### config.mk
export PLATFORM = ihp-sg13g2
export DESIGN_NAME = jk_reg_bank
export DESIGN_NICKNAME = d
export VERILOG_FILES = /design/src/rtl/jk_reg_bank.sv
export SDC_FILE = /design/constraint.sdc
export NUM_CORES = 1
export LEC_CHECK = 0
export BUFFER_PORTS_ARGS = -buffer_cell sg13g2_buf_2
export CORE_ASPECT_RATIO = 0.7
export CORE_MARGIN = 22
export CORE_UTILIZATION = 50
export DETAILED_ROUTE_END_ITERATION = 7
export PLACE_DENSITY = 0.8
export SLEW_MARGIN = 5
export SYNTH_ARGS = -nofsm -noshare
export SYNTH_HDL_FRONTEND = slang
export SYNTH_SLANG_ARGS = --single-unit
### constraint.sdc
create_clock -name clk -period 1.3 [get_ports clk]
set_input_delay 0.13 -clock clk [delete_from_list [all_inputs] [get_ports clk]]
set_output_delay 0.13 -clock clk [all_outputs]
set_load 0.02 [all_outputs]
### src/rtl/jk_reg_bank.sv
// Bank of WIDTH independent JK flip-flops with set/clear/load overrides,
// a registered complement, a one-cycle change flag and a saturating toggle-event counter.
module jk_reg_bank #(
  parameter int               WIDTH   = 8,
  parameter int               CNT_W   = 16,
  parameter logic [WIDTH-1:0] RST_VAL = '0
) (
  input  logic             clk,
  input  logic             rst,
  input  logic             set,
  input  logic             clr,
  input  logic             load,
  input  logic             en,
  input  logic [WIDTH-1:0] d,
  input  logic [WIDTH-1:0] j,
  input  logic [WIDTH-1:0] k,
  output logic [WIDTH-1:0] q,
  output logic [WIDTH-1:0] qbar,
  output logic             changed,
  output logic [CNT_W-1:0] tog_cnt
);

  localparam logic [CNT_W-1:0] CNT_MAX = '1;
  localparam logic [CNT_W-1:0] CNT_ONE = CNT_W'(1);

  logic [WIDTH-1:0] q_next;
  logic             tog_event;

  always_comb begin
    // NOTE: every output of this block gets a default first, so no path can infer a latch.
    q_next    = q;
    tog_event = 1'b0;
    if (set) begin
      q_next = '1;
    end else if (clr) begin
      q_next = '0;
    end else if (load) begin
      q_next = d;
    end else if (en) begin
      // JK characteristic equation: Q+ = J & ~Q | ~K & Q
      q_next    = (j & ~q) | (~k & q);
      tog_event = |(j & k);
    end
  end

  // qbar is its own register so it carries no inverter after q.
  always_ff @(posedge clk or posedge rst) begin
    // NOTE: non-blocking assignments keep every register sampling pre-edge values.
    if (rst) begin
      q       <= RST_VAL;
      qbar    <= ~RST_VAL;
      changed <= 1'b0;
      tog_cnt <= '0;
    end else begin
      q       <= q_next;
      qbar    <= ~q_next;
      changed <= (q_next != q);
      if (tog_event && (tog_cnt != CNT_MAX)) begin
        tog_cnt <= tog_cnt + CNT_ONE;
      end
    end
  end

endmodule

Word level (Yosys, flattened, before mapping):

Index checks and enable logic that the tools add are counted.

* bits in registers: 33
* input bits: 30
* word-level logic and storage cells: 24

* $add $sub $neg: 1
* equality and inequality tests: 2
* multiplexer cells: 8
* bitwise logic cells: 7
* reduce and logical (&&, ||, !) cells: 2

Operator list (count)
* $mux 8: 4
* $and 8x8->8: 3
* $not 8->8: 3
* $add 16x1->16 const B: 1
* $ne 16x16->1 const B: 1
* $ne 8x8->1: 1
* $or 8x8->8: 1
* $reduce_or 8->1: 1
* $mux 1: 4
* $logic_and 1x1->1: 1

Depth between registers and ports, before layout:

Gate-level depths: netlist of the first run.

* word-level depth: 8
* gate-level depth with buffers: 7
* depth with buffers taken out: 5

Worst setup path before layout of the first run:

Ideal clock, no wire load.

* path type: reg2reg
* start point: reg tog_cnt[1]
* end point: reg tog_cnt[14]
* library setup time: 0.119 ns
* arrival time: 1.162 ns
* data required time: 1.181 ns
* path slack: 0.019 ns
* cell stages (with the launch flop): 7
* path through: dfrbpq_1 > and4_2 > and4_1 > and4_1 > buf_8 > nand3_1 > mux2_1

* longest elaborated chain between the ends: 2
* elaborated cells between the ends (all ways): 3
* classes of those cells: add/sub: 1; eq/ne: 1; reduce/logical: 1

Ends and longest elaborated chain
* start: declaration: line 20 `output logic [CNT_W-1:0] tog_cnt`
* start signal: assignment: line 59 `tog_cnt <= tog_cnt + CNT_ONE;`
* parallel branches: the longest is 2 deep, another holds $add 16x1->16

Parallel ways; which one is timed is not known.
A chain may end at the register's enable or synchronous reset.

Worst setup path in the final report of the first run:

* start point: reg tog_cnt[3]
* end point: reg tog_cnt[14]

Same word-level chain as after synthesis.

==> impl_metrics.py, run 1 <==
metrics = {
    "route": {
        "drtIter0Drc": 112,
        "wl_um": 7760,
        "drcViolationCount": 0,
        "dr.pass1.iters": 4,
        "vias": 1819,
        "via_per_inst": 6.00,
        "avgRoutedWirePerCell_um": 25.6,
        "postRouteAntennaNets": 0,
    },
    "setup_path": {
        "cp.required_ps": 1400,
        "crit_fanout": 6,
        "crit_type": "flip-flop to flip-flop",
        "arrival_ps": 1340,
        "startpoint_type": "flip-flop",
        "endpoint_kind": "flip-flop",
    },
    "power": {
        "leakage_nw": 153,
        "ir_worst_vdd_mv": 5.19,
        "p_per_area_mw_per_mm2": 577,
        "p_clk_frac": 0.219,
        "power_mw": 2.41,
        "p_int_mw": 1.89,
        "comb_power_share": 0.159,
        "power_switching_share": 0.215,
        "seqPwrFrac": 0.622,
        "p_sw_uw": 518,
    },
    "clock_tree": {
        "hold_buffers": 0,
        "cts_root_buffer": "buf_4",
        "cts.sinks": 33,
        "cts_buffers": 9,
        "clock_latency_ps": 220,
        "htreeDepth": 3,
        "clk_pin_slew_ps": 40,
        "cts_max_path_buffers": 2,
        "cts_tree": "done",
    },
    "sta": {
        "finalCriticalPeriod_ps": 1240,
        "clock.fmax_mhz": 809,
        "skew_ps": 6.01,
        "fin_crit_sh": 0.951,
        "finalHoldViolations": 0,
        "tightest_slew_ps": 217,
        "hold_ws_ps": 146,
        "layout_setup_ws_ps": 63.4,
        "relSlewSlack": 0.913,
        "grt_setup_unrepaired": "no",
        "setup-violations-final": 0,
        "slew_viol_final": 0,
        "fin_tns_setup_ps": 0,
        "drv_fanout": 0,
    },
    "synthesis": {
        "synth-seq-area-share": 0.486,
        "ys_ff_latch": 33,
        "synthesis.area_mm2": 0.00333,
        "ys_types": 29,
        "syn_inst": 210,
        "avgSynthCellArea_um2": 15.9,
        "yosys_warnings": 1,
        "synth_nets": 240,
        "yosys_most_used_dff": "dfrbpq_1",
    },
    "worst_hold_path": {
        "hp-class": "primary input to flip-flop",
    },
    "floorplanning": {
        "io_pins": 63,
        "die_h_um": 112,
        "rows": 17,
        "die_w_um": 142,
        "dieArea_mm2": 0.0159,
        "coreArea_mm2": 0.00626,
        "start_util": 0.532,
        "n_tap_cell": 0,
    },
    "place": {
        "dp_cells": 285,
        "gp_congestion": 0.540,
        "post-place-ws_ps": -2.60,
        "place_area_mm2": 0.00398,
        "port-buffer-count": 62,
        "dp_hpwl_um": 6240,
    },
    "cells_and_area": {
        "diodes": 0,
        "fin_util": 0.667,
        "drive_gt1_frac": 0.261,
        "mostFrequentLayoutCells": "buf_2 (64), dfrbpq_1 (33), nand2_1 (24), a21oi_1 (23), inv_1 (20)",
        "final_area_mm2": 0.00417,
        "layout_commonest_cell": "buf_2",
        "final_cell_count_no_fill": 303,
        "fin_nets": 328,
        "syn_to_final_growth_pct": 25.4,
    },
    "status": {
        "status": "completed",
    },
    "flow_run": {
        "maxCapViolations": 0,
    },
    "grt": {
        "grt_overflow": 0,
        "grt_pass1_wl_um": 12000,
        "grt_pass1_vias": 1914,
        "antenna_found_initial": 0,
        "grt_max_degree": 9,
        "grtUsageTotal": 0.0694,
    },
}
-- cell families after synthesis --
kind of cell,count (synthesis),share of synthesized area
muxes,1,0.00545
xor gates and xnor gates,12,0.0523
and+or+nand+nor,97,0.274
buffers and inverters,21,0.0507
AOI/OAI and AO/OA,46,0.132
DFF,33,0.486
-- final timing paths --
path / start / to / slack [ps] / cells past startpoint
max: tog_cnt[3] / tog_cnt[14] / 60 / 6
min: d[7] / q[7] / 150 / 3
max reg2reg: tog_cnt[3] / tog_cnt[14] / 60 / 6
min reg2reg: tog_cnt[12] / tog_cnt[12] / 300 / 1
max in group asynchronous: rst / tog_cnt[14] / 720 / 4
min in group asynchronous: rst / tog_cnt[3] / 290 / 2
-- sequential cells by signal (all words and copies together) (netlist names) --
name and count:
qbar 8, tog_cnt 16, q 8, changed 1
-- critical path: stages, from the launching register on --
cell and delay, ps:
dfrbpq_1 190, and4_2 200, and4_1 150, and4_2 210, buf_8 90, nand3_1 120
mux2_1 160
-- final cells by class --
type	count	area (um2)
clock buffer	9	131
clock inverter	7	38.1
fill	330	2090
inverter	13	70.8
multi-input combinational	156	1550
sequential	33	1620
timing repair buffer	85	773
-- Yosys cell counts (3+ instances only) --
| cell | n | share of area |
|---|---|---|
| dfrbpq_1 | 33 | 0.49 |
| nand2_1 | 24 | 0.052 |
| a21oi_1 | 23 | 0.063 |
| nand2b_1 | 17 | 0.046 |
| inv_1 | 13 | 0.021 |
| nand4_1 | 12 | 0.039 |
| o21ai_1 | 12 | 0.033 |
| a22oi_1 | 10 | 0.033 |
| xnor2_1 | 10 | 0.044 |
| nor2b_1 | 9 | 0.025 |
| nor4_1 | 7 | 0.023 |
| nand3_1 | 6 | 0.016 |
| and3_1 | 5 | 0.019 |
| nor2_1 | 5 | 0.011 |
| and2_1 | 3 | 0.0082 |
| buf_1 | 3 | 0.0065 |
| buf_4 | 3 | 0.013 |
-- routing by layer --
layer / routed length, um / track usage
Metal5: 0 / 0
Metal4: 173 / 0
Metal3: 3930 / 0.122
Metal2: 3660 / 0.160
-- power groups by stage --
stage | combinational [mW] | clock (mW) | sequential, mW
after CTS | 0.387 | 0.541 | 1.50
final | 0.384 | 0.527 | 1.50
after global routing | 0.423 | 0.580 | 1.50
after floorplan | 0.143 | 0 | 1.56
after detailed placement | 0.384 | 0 | 1.51
after global placement | 0.384 | 0 | 1.51
-- what timing repair did --
item,4_1_cts,5_1_grt
resized for setup,1,0
pin swaps,0,3
endpoints found under the setup margin,1,9
cloned,0,0
setup buffers,0,2
Note: power is estimated with default switching activity, not from simulation.
==> run 2, diff against run 1 <==
--- a/config.mk
+++ b/config.mk
@@ -8,9 +8,11 @@
 export BUFFER_PORTS_ARGS = -buffer_cell sg13g2_buf_2
 export CORE_ASPECT_RATIO = 0.7
 export CORE_MARGIN = 22
-export CORE_UTILIZATION = 50
+export CORE_UTILIZATION = 47
+export CTS_BUF_LIST = sg13g2_buf_8 sg13g2_buf_16
 export DETAILED_ROUTE_END_ITERATION = 7
-export PLACE_DENSITY = 0.8
+export PLACE_DENSITY = 0.78
+export SKIP_CTS_REPAIR_TIMING = 1
 export SLEW_MARGIN = 5
 export SYNTH_ARGS = -nofsm -noshare
 export SYNTH_HDL_FRONTEND = slang
==> constraint.sdc (replaced) <==
create_clock -name clk -period 1.04 [get_ports clk]
set_input_delay 0.104 -clock clk [delete_from_list [all_inputs] [get_ports clk]]
set_output_delay 0.104 -clock clk [all_outputs]
set_load 0.02 [all_outputs]
==> run 2 against run 1 <==
The flow now finishes with violations (setup timing). First-iteration DRC count fell by 28%. Cell area rose by 8.1%. Non-clock buffer count rose by 32. Critical path depth fell by 1. Hold slack improved by 47 ps. Maximum frequency rose by 5.8%. Wire length rose by 8.9%. Worst setup slack got worse by 190 ps.
==> impl_metrics.py, run 2 (same netlist as run 1, synthesis figures left out) <==
metrics = {
    "status": {
        "status": "complete, but fails checks",
        "violations": "setup timing",
    },
    "cells_and_area": {
        "largest_reg_flops": 16,
        "syn_to_final_growth_pct": 35.5,
        "fin_nets": 360,
        "drive_gt1_frac": 0.281,
        "nFillCells": 376,
        "layout_commonest_cell": "buf_2",
        "biggestRegsByFlops": "tog_cnt x16, q x8, qbar x8",
        "diodes": 0,
        "final_area_mm2": 0.00451,
        "mostFrequentLayoutCells": "buf_2 (66), buf_1 (50), nand2_1 (22), a21oi_1 (22), dfrbpq_1 (22)",
        "regMostFlops": "tog_cnt",
    },
    "sta": {
        "setup-violations-final": 13,
        "hold_ws_ps": 193,
        "tightest_slew_ps": 230,
        "finalCriticalPeriod_ps": 1170,
        "drv_fanout": 0,
        "skew_ps": 3.09,
        "fin_tns_setup_ps": -872,
        "finalHoldViolations": 0,
        "relSlewSlack": 0.908,
        "fin_crit_sh": 1.12,
        "clock.fmax_mhz": 855,
        "slew_viol_final": 0,
        "layout_setup_ws_ps": -129,
        "grt_setup_unrepaired": "yes",
    },
    "grt": {
        "grt_pass1_wl_um": 12900,
        "grtUsageTotal": 0.0710,
        "grt_max_degree": 9,
        "grt_pass1_vias": 2035,
        "grt_overflow": 0,
        "antenna_found_initial": 0,
    },
    "route": {
        "wl_metal4_um": 160,
        "postRouteAntennaNets": 0,
        "wl_um": 8450,
        "drtIter0Drc": 81,
        "dr.pass1.iters": 4,
        "drcViolationCount": 0,
        "dr_wl_metal3_um": 3890,
        "via_per_inst": 5.76,
        "vias": 1931,
        "wl_metal2_um": 4400,
        "avgRoutedWirePerCell_um": 25.2,
    },
    "floorplanning": {
        "coreArea_mm2": 0.00683,
        "dieArea_mm2": 0.0165,
        "io_pins": 63,
        "n_tap_cell": 0,
        "die_w_um": 145,
        "die_h_um": 114,
        "start_util": 0.488,
        "rows": 18,
    },
    "clock_tree": {
        "clock_latency_ps": 170,
        "clk_pin_slew_ps": 30,
        "cts_buffers": 9,
        "cts_root_buffer": "buf_8",
        "cts.sinks": 33,
        "htreeDepth": 3,
        "cts_max_path_buffers": 2,
        "cts_tree": "done",
    },
    "setup_path": {
        "cp.required_ps": 1090,
        "reg2reg_to": "tog_cnt[14]",
        "worstRegToRegCells": 5,
        "arrival_ps": 1220,
        "reg2reg_slack_ps": -130,
        "startpoint_type": "flip-flop",
        "reg2reg_from": "tog_cnt[3]",
        "endpoint_kind": "flip-flop",
        "crit_type": "flip-flop to flip-flop",
        "crit_fanout": 8,
    },
    "place": {
        "post-place-ws_ps": -194,
        "place_area_mm2": 0.00419,
        "gp_congestion": 0.540,
        "port-buffer-count": 62,
        "dp_hpwl_um": 6770,
    },
    "power": {
        "power_mw": 3.44,
        "p_per_area_mw_per_mm2": 763,
        "leakage_nw": 169,
        "ir_worst_vdd_mv": 6.57,
    },
    "worst_hold_path": {
        "whs_endpoint": "qbar[3]",
        "min_path_cells": 3,
        "hp-start": "d[3]",
        "hp-class": "primary input to flip-flop",
    },
    "flow_run": {
        "maxCapViolations": 0,
    },
}
-- run 2: final cells by class --
class	count	area (um2)	area share
Sequential cell	33	1640	0.363
Multi-Input combinational cell	156	1570	0.348
Timing Repair Buffer	117	985	0.218
Clock buffer	9	212	0.0470
Inverter	13	70.8	0.0157
Clock inverter	7	38.1	0.00844
-- run 2: critical path: stages, from the launching register on --
cell and delay (ps):
dfrbpq_2 180, and4_2 190, and4_1 150, and4_2 240
nand3_1 140, mux2_1 160
-- run 2: report_power, final --
group          total, mW  switching (mW)  internal (mW)
clock               1.03           0.377          0.654
sequential          1.89          0.0485           1.84
combinational      0.520           0.297          0.223
total               3.44           0.722           2.72
-- run 2: metal layers --
layer	up-vias	track usage	share of wire
Metal5	-	0	0
Metal2	881	0.177	0.52
Metal3	41	0.116	0.46
Metal4	0	0	0.019
Metal1	1009	-	-
-- run 2: worst max-delay path by stage --
stage | startpoint | end | slack (ps)
floorplan | tog_cnt[0] | tog_cnt[14] | -180
global placement | tog_cnt[3] | tog_cnt[14] | -140
global route | tog_cnt[3] | tog_cnt[14] | -190
detailed placement | tog_cnt[2] | tog_cnt[14] | -190
finish | tog_cnt[3] | tog_cnt[14] | -130
CTS | tog_cnt[2] | tog_cnt[14] | -200
-- run 2: stage by stage --
step	util	cells
floorplan	-	210
global placement	0.613	314
detailed placement	0.613	314
CTS	0.650	330
global route	0.661	335
finish	0.661	335
==> run 3, diff against run 2 <==
--- a/config.mk
+++ b/config.mk
@@ -12,6 +12,8 @@
 export CTS_BUF_LIST = sg13g2_buf_8 sg13g2_buf_16
 export DETAILED_ROUTE_END_ITERATION = 7
 export PLACE_DENSITY = 0.78
+export RECOVER_POWER = 100
+export REMOVE_ABC_BUFFERS = 1
 export SKIP_CTS_REPAIR_TIMING = 1
 export SLEW_MARGIN = 5
 export SYNTH_ARGS = -nofsm -noshare
==> run 3 against run 2 <==
First-iteration DRC count is 9.9% lower. Register-to-register slack improved by 20 ps. Non-clock buffer count down 9. Sequential share of layout area up 0.81 points. Clock skew fell by 0.64 ps. Core utilization down 2.2 points. Sequential power hardly changed. The flow still finishes with violations (setup timing). Hold slack lost 9.0 ps. Sequential cell count stayed put. Cell area decreased by 3.4%. Via count fell by 4.9%. Cell count down 2.7%.
==> impl_metrics.py, run 3 (same netlist as run 1, synthesis figures left out) <==
metrics = {
    "status": {
        "status": "complete, but fails checks",
        "violations": "setup timing",
    },
    "sta": {
        "grt_setup_unrepaired": "yes",
        "fin_crit_sh": 1.10,
        "slew_viol_final": 0,
        "finalHoldViolations": 0,
        "relSlewSlack": 0.901,
        "finalCriticalPeriod_ps": 1150,
        "clock.fmax_mhz": 872,
        "drv_fanout": 0,
        "skew_ps": 2.45,
        "fin_tns_setup_ps": -732,
        "tightest_slew_ps": 248,
        "setup-violations-final": 13,
        "layout_setup_ws_ps": -107,
    },
    "cells_and_area": {
        "final_cell_count_no_fill": 326,
        "drive_gt1_frac": 0.147,
        "diodes": 0,
        "multi_input_comb_area_mm2": 0.00156,
        "mostFrequentLayoutCells": "buf_1 (75), dfrbpq_1 (33), buf_2 (32), a21oi_1 (23), nand2_1 (22)",
        "largest_reg_flops": 16,
        "final_area_mm2": 0.00436,
        "syn_to_final_growth_pct": 31.0,
        "fin_util": 0.639,
        "fin_nets": 351,
        "register_area_mm2": 0.00162,
        "nFillCells": 377,
        "regMostFlops": "tog_cnt",
        "layout_commonest_cell": "buf_1",
        "biggestRegsByFlops": "tog_cnt x16, q x8, qbar x8",
    },
    "route": {
        "vias": 1836,
        "wl_um": 7890,
        "via_per_inst": 5.63,
        "drcViolationCount": 0,
        "avgRoutedWirePerCell_um": 24.2,
        "drtIter0Drc": 73,
        "dr.pass1.iters": 4,
        "postRouteAntennaNets": 0,
    },
    "setup_path": {
        "max_stage_delay_ps": 240,
        "crit_fanout": 8,
        "worstRegToRegCells": 6,
        "reg2reg_from": "tog_cnt[0]",
        "worstPathCellList": "and4_2 -> and4_1 -> and4_2 -> buf_2 -> and3_1 -> a21oi_1",
        "reg2reg_slack_ps": -110,
        "path_buf_inv": 1,
        "cpMaxStageDelayCell": "and4_2",
        "cp.required_ps": 1090,
        "cp.depth": 6,
        "reg2reg_to": "tog_cnt[13]",
        "cpLargestDelayFamily": "simple AND/OR/NAND/NOR gates",
        "endpoint_kind": "flip-flop",
        "arrival_ps": 1190,
        "crit_type": "flip-flop to flip-flop",
        "startpoint_type": "flip-flop",
        "crit_path_frequent_cell": "and4_2",
    },
    "floorplanning": {
        "die_h_um": 114,
        "io_pins": 63,
        "start_util": 0.488,
        "die_w_um": 145,
        "dieArea_mm2": 0.0165,
        "coreArea_mm2": 0.00683,
        "rows": 18,
        "n_tap_cell": 0,
    },
    "place": {
        "gp_congestion": 0.527,
        "port-buffer-count": 62,
        "dp_hpwl_um": 6550,
        "dp_cells": 307,
        "place_area_mm2": 0.00413,
    },
    "grt": {
        "antenna_found_initial": 0,
        "grt_pass1_vias": 1867,
        "grt_pass1_wl_um": 12100,
        "grtUsageTotal": 0.0673,
        "grt_overflow": 0,
        "grt_max_degree": 9,
    },
    "power": {
        "power_mw": 3.36,
        "ir_worst_vdd_mv": 8.78,
        "leakage_nw": 175,
        "p_per_area_mw_per_mm2": 770,
    },
    "clock_tree": {
        "cts.sinks": 33,
        "clock_latency_ps": 170,
        "htreeDepth": 3,
        "clk_pin_slew_ps": 30,
        "cts_tree": "done",
        "cts_max_path_buffers": 2,
        "cts_buffers": 9,
        "cts_root_buffer": "buf_8",
    },
    "worst_hold_path": {
        "whs_endpoint": "q[2]",
        "hp-class": "primary input to flip-flop",
        "hp-start": "d[2]",
        "min_path_cells": 3,
    },
    "flow_run": {
        "maxCapViolations": 0,
    },
}
run 3: cell count changes in the layout (fill, tap and decap cells not counted), sizes merged:
| cell | before | now |
|---|---|---|
| buf | 126 | 117 |
run 3: how the worst max path moves through the flow:
stage | from | end | slack [ps]
CTS | tog_cnt[3] | tog_cnt[14] | -190
global route | tog_cnt[0] | tog_cnt[14] | -160
finish | tog_cnt[0] | tog_cnt[13] | -110
detailed placement | tog_cnt[3] | tog_cnt[14] | -180
floorplan | tog_cnt[1] | tog_cnt[14] | -250
global placement | tog_cnt[3] | tog_cnt[14] | -150
run 3: layout make-up:
| class | instances | area share |
|---|---|---|
| clock inverter | 7 | 0.00874 |
| multi-input combinational | 156 | 0.359 |
| inverter | 13 | 0.0162 |
| timing repair buffer | 108 | 0.197 |
| sequential | 33 | 0.371 |
| clock buffer | 9 | 0.0487 |
run 3: metal layers:
metal   GRT usage  wire [um]  vias to the layer above
Metal1          -          -                      989
Metal2      0.171       4140                      812
Metal3      0.107       3580                       35
Metal4    0.00147        161                        0
Metal5          0          0                        -
run 3: power by group:
part           switching (mW)  internal [mW]
combinational           0.281          0.187
sequential             0.0486           1.82
clock                   0.361          0.654
run 3: through the flow:
stage | hold WS, ps | worst slack [ps]
after global routing | 198 | -163
after detailed placement | 299 | -177
after global placement | 300 | -152
after CTS | 175 | -187
final | 184 | -107
after floorplan | 194 | -252
run 3: worst min-delay path: cells and delay by family:
| family | cells | cell delay, ps |
|---|---|---|
| compound gates | 2 | 140 |
| buf+inv | 1 | 80 |
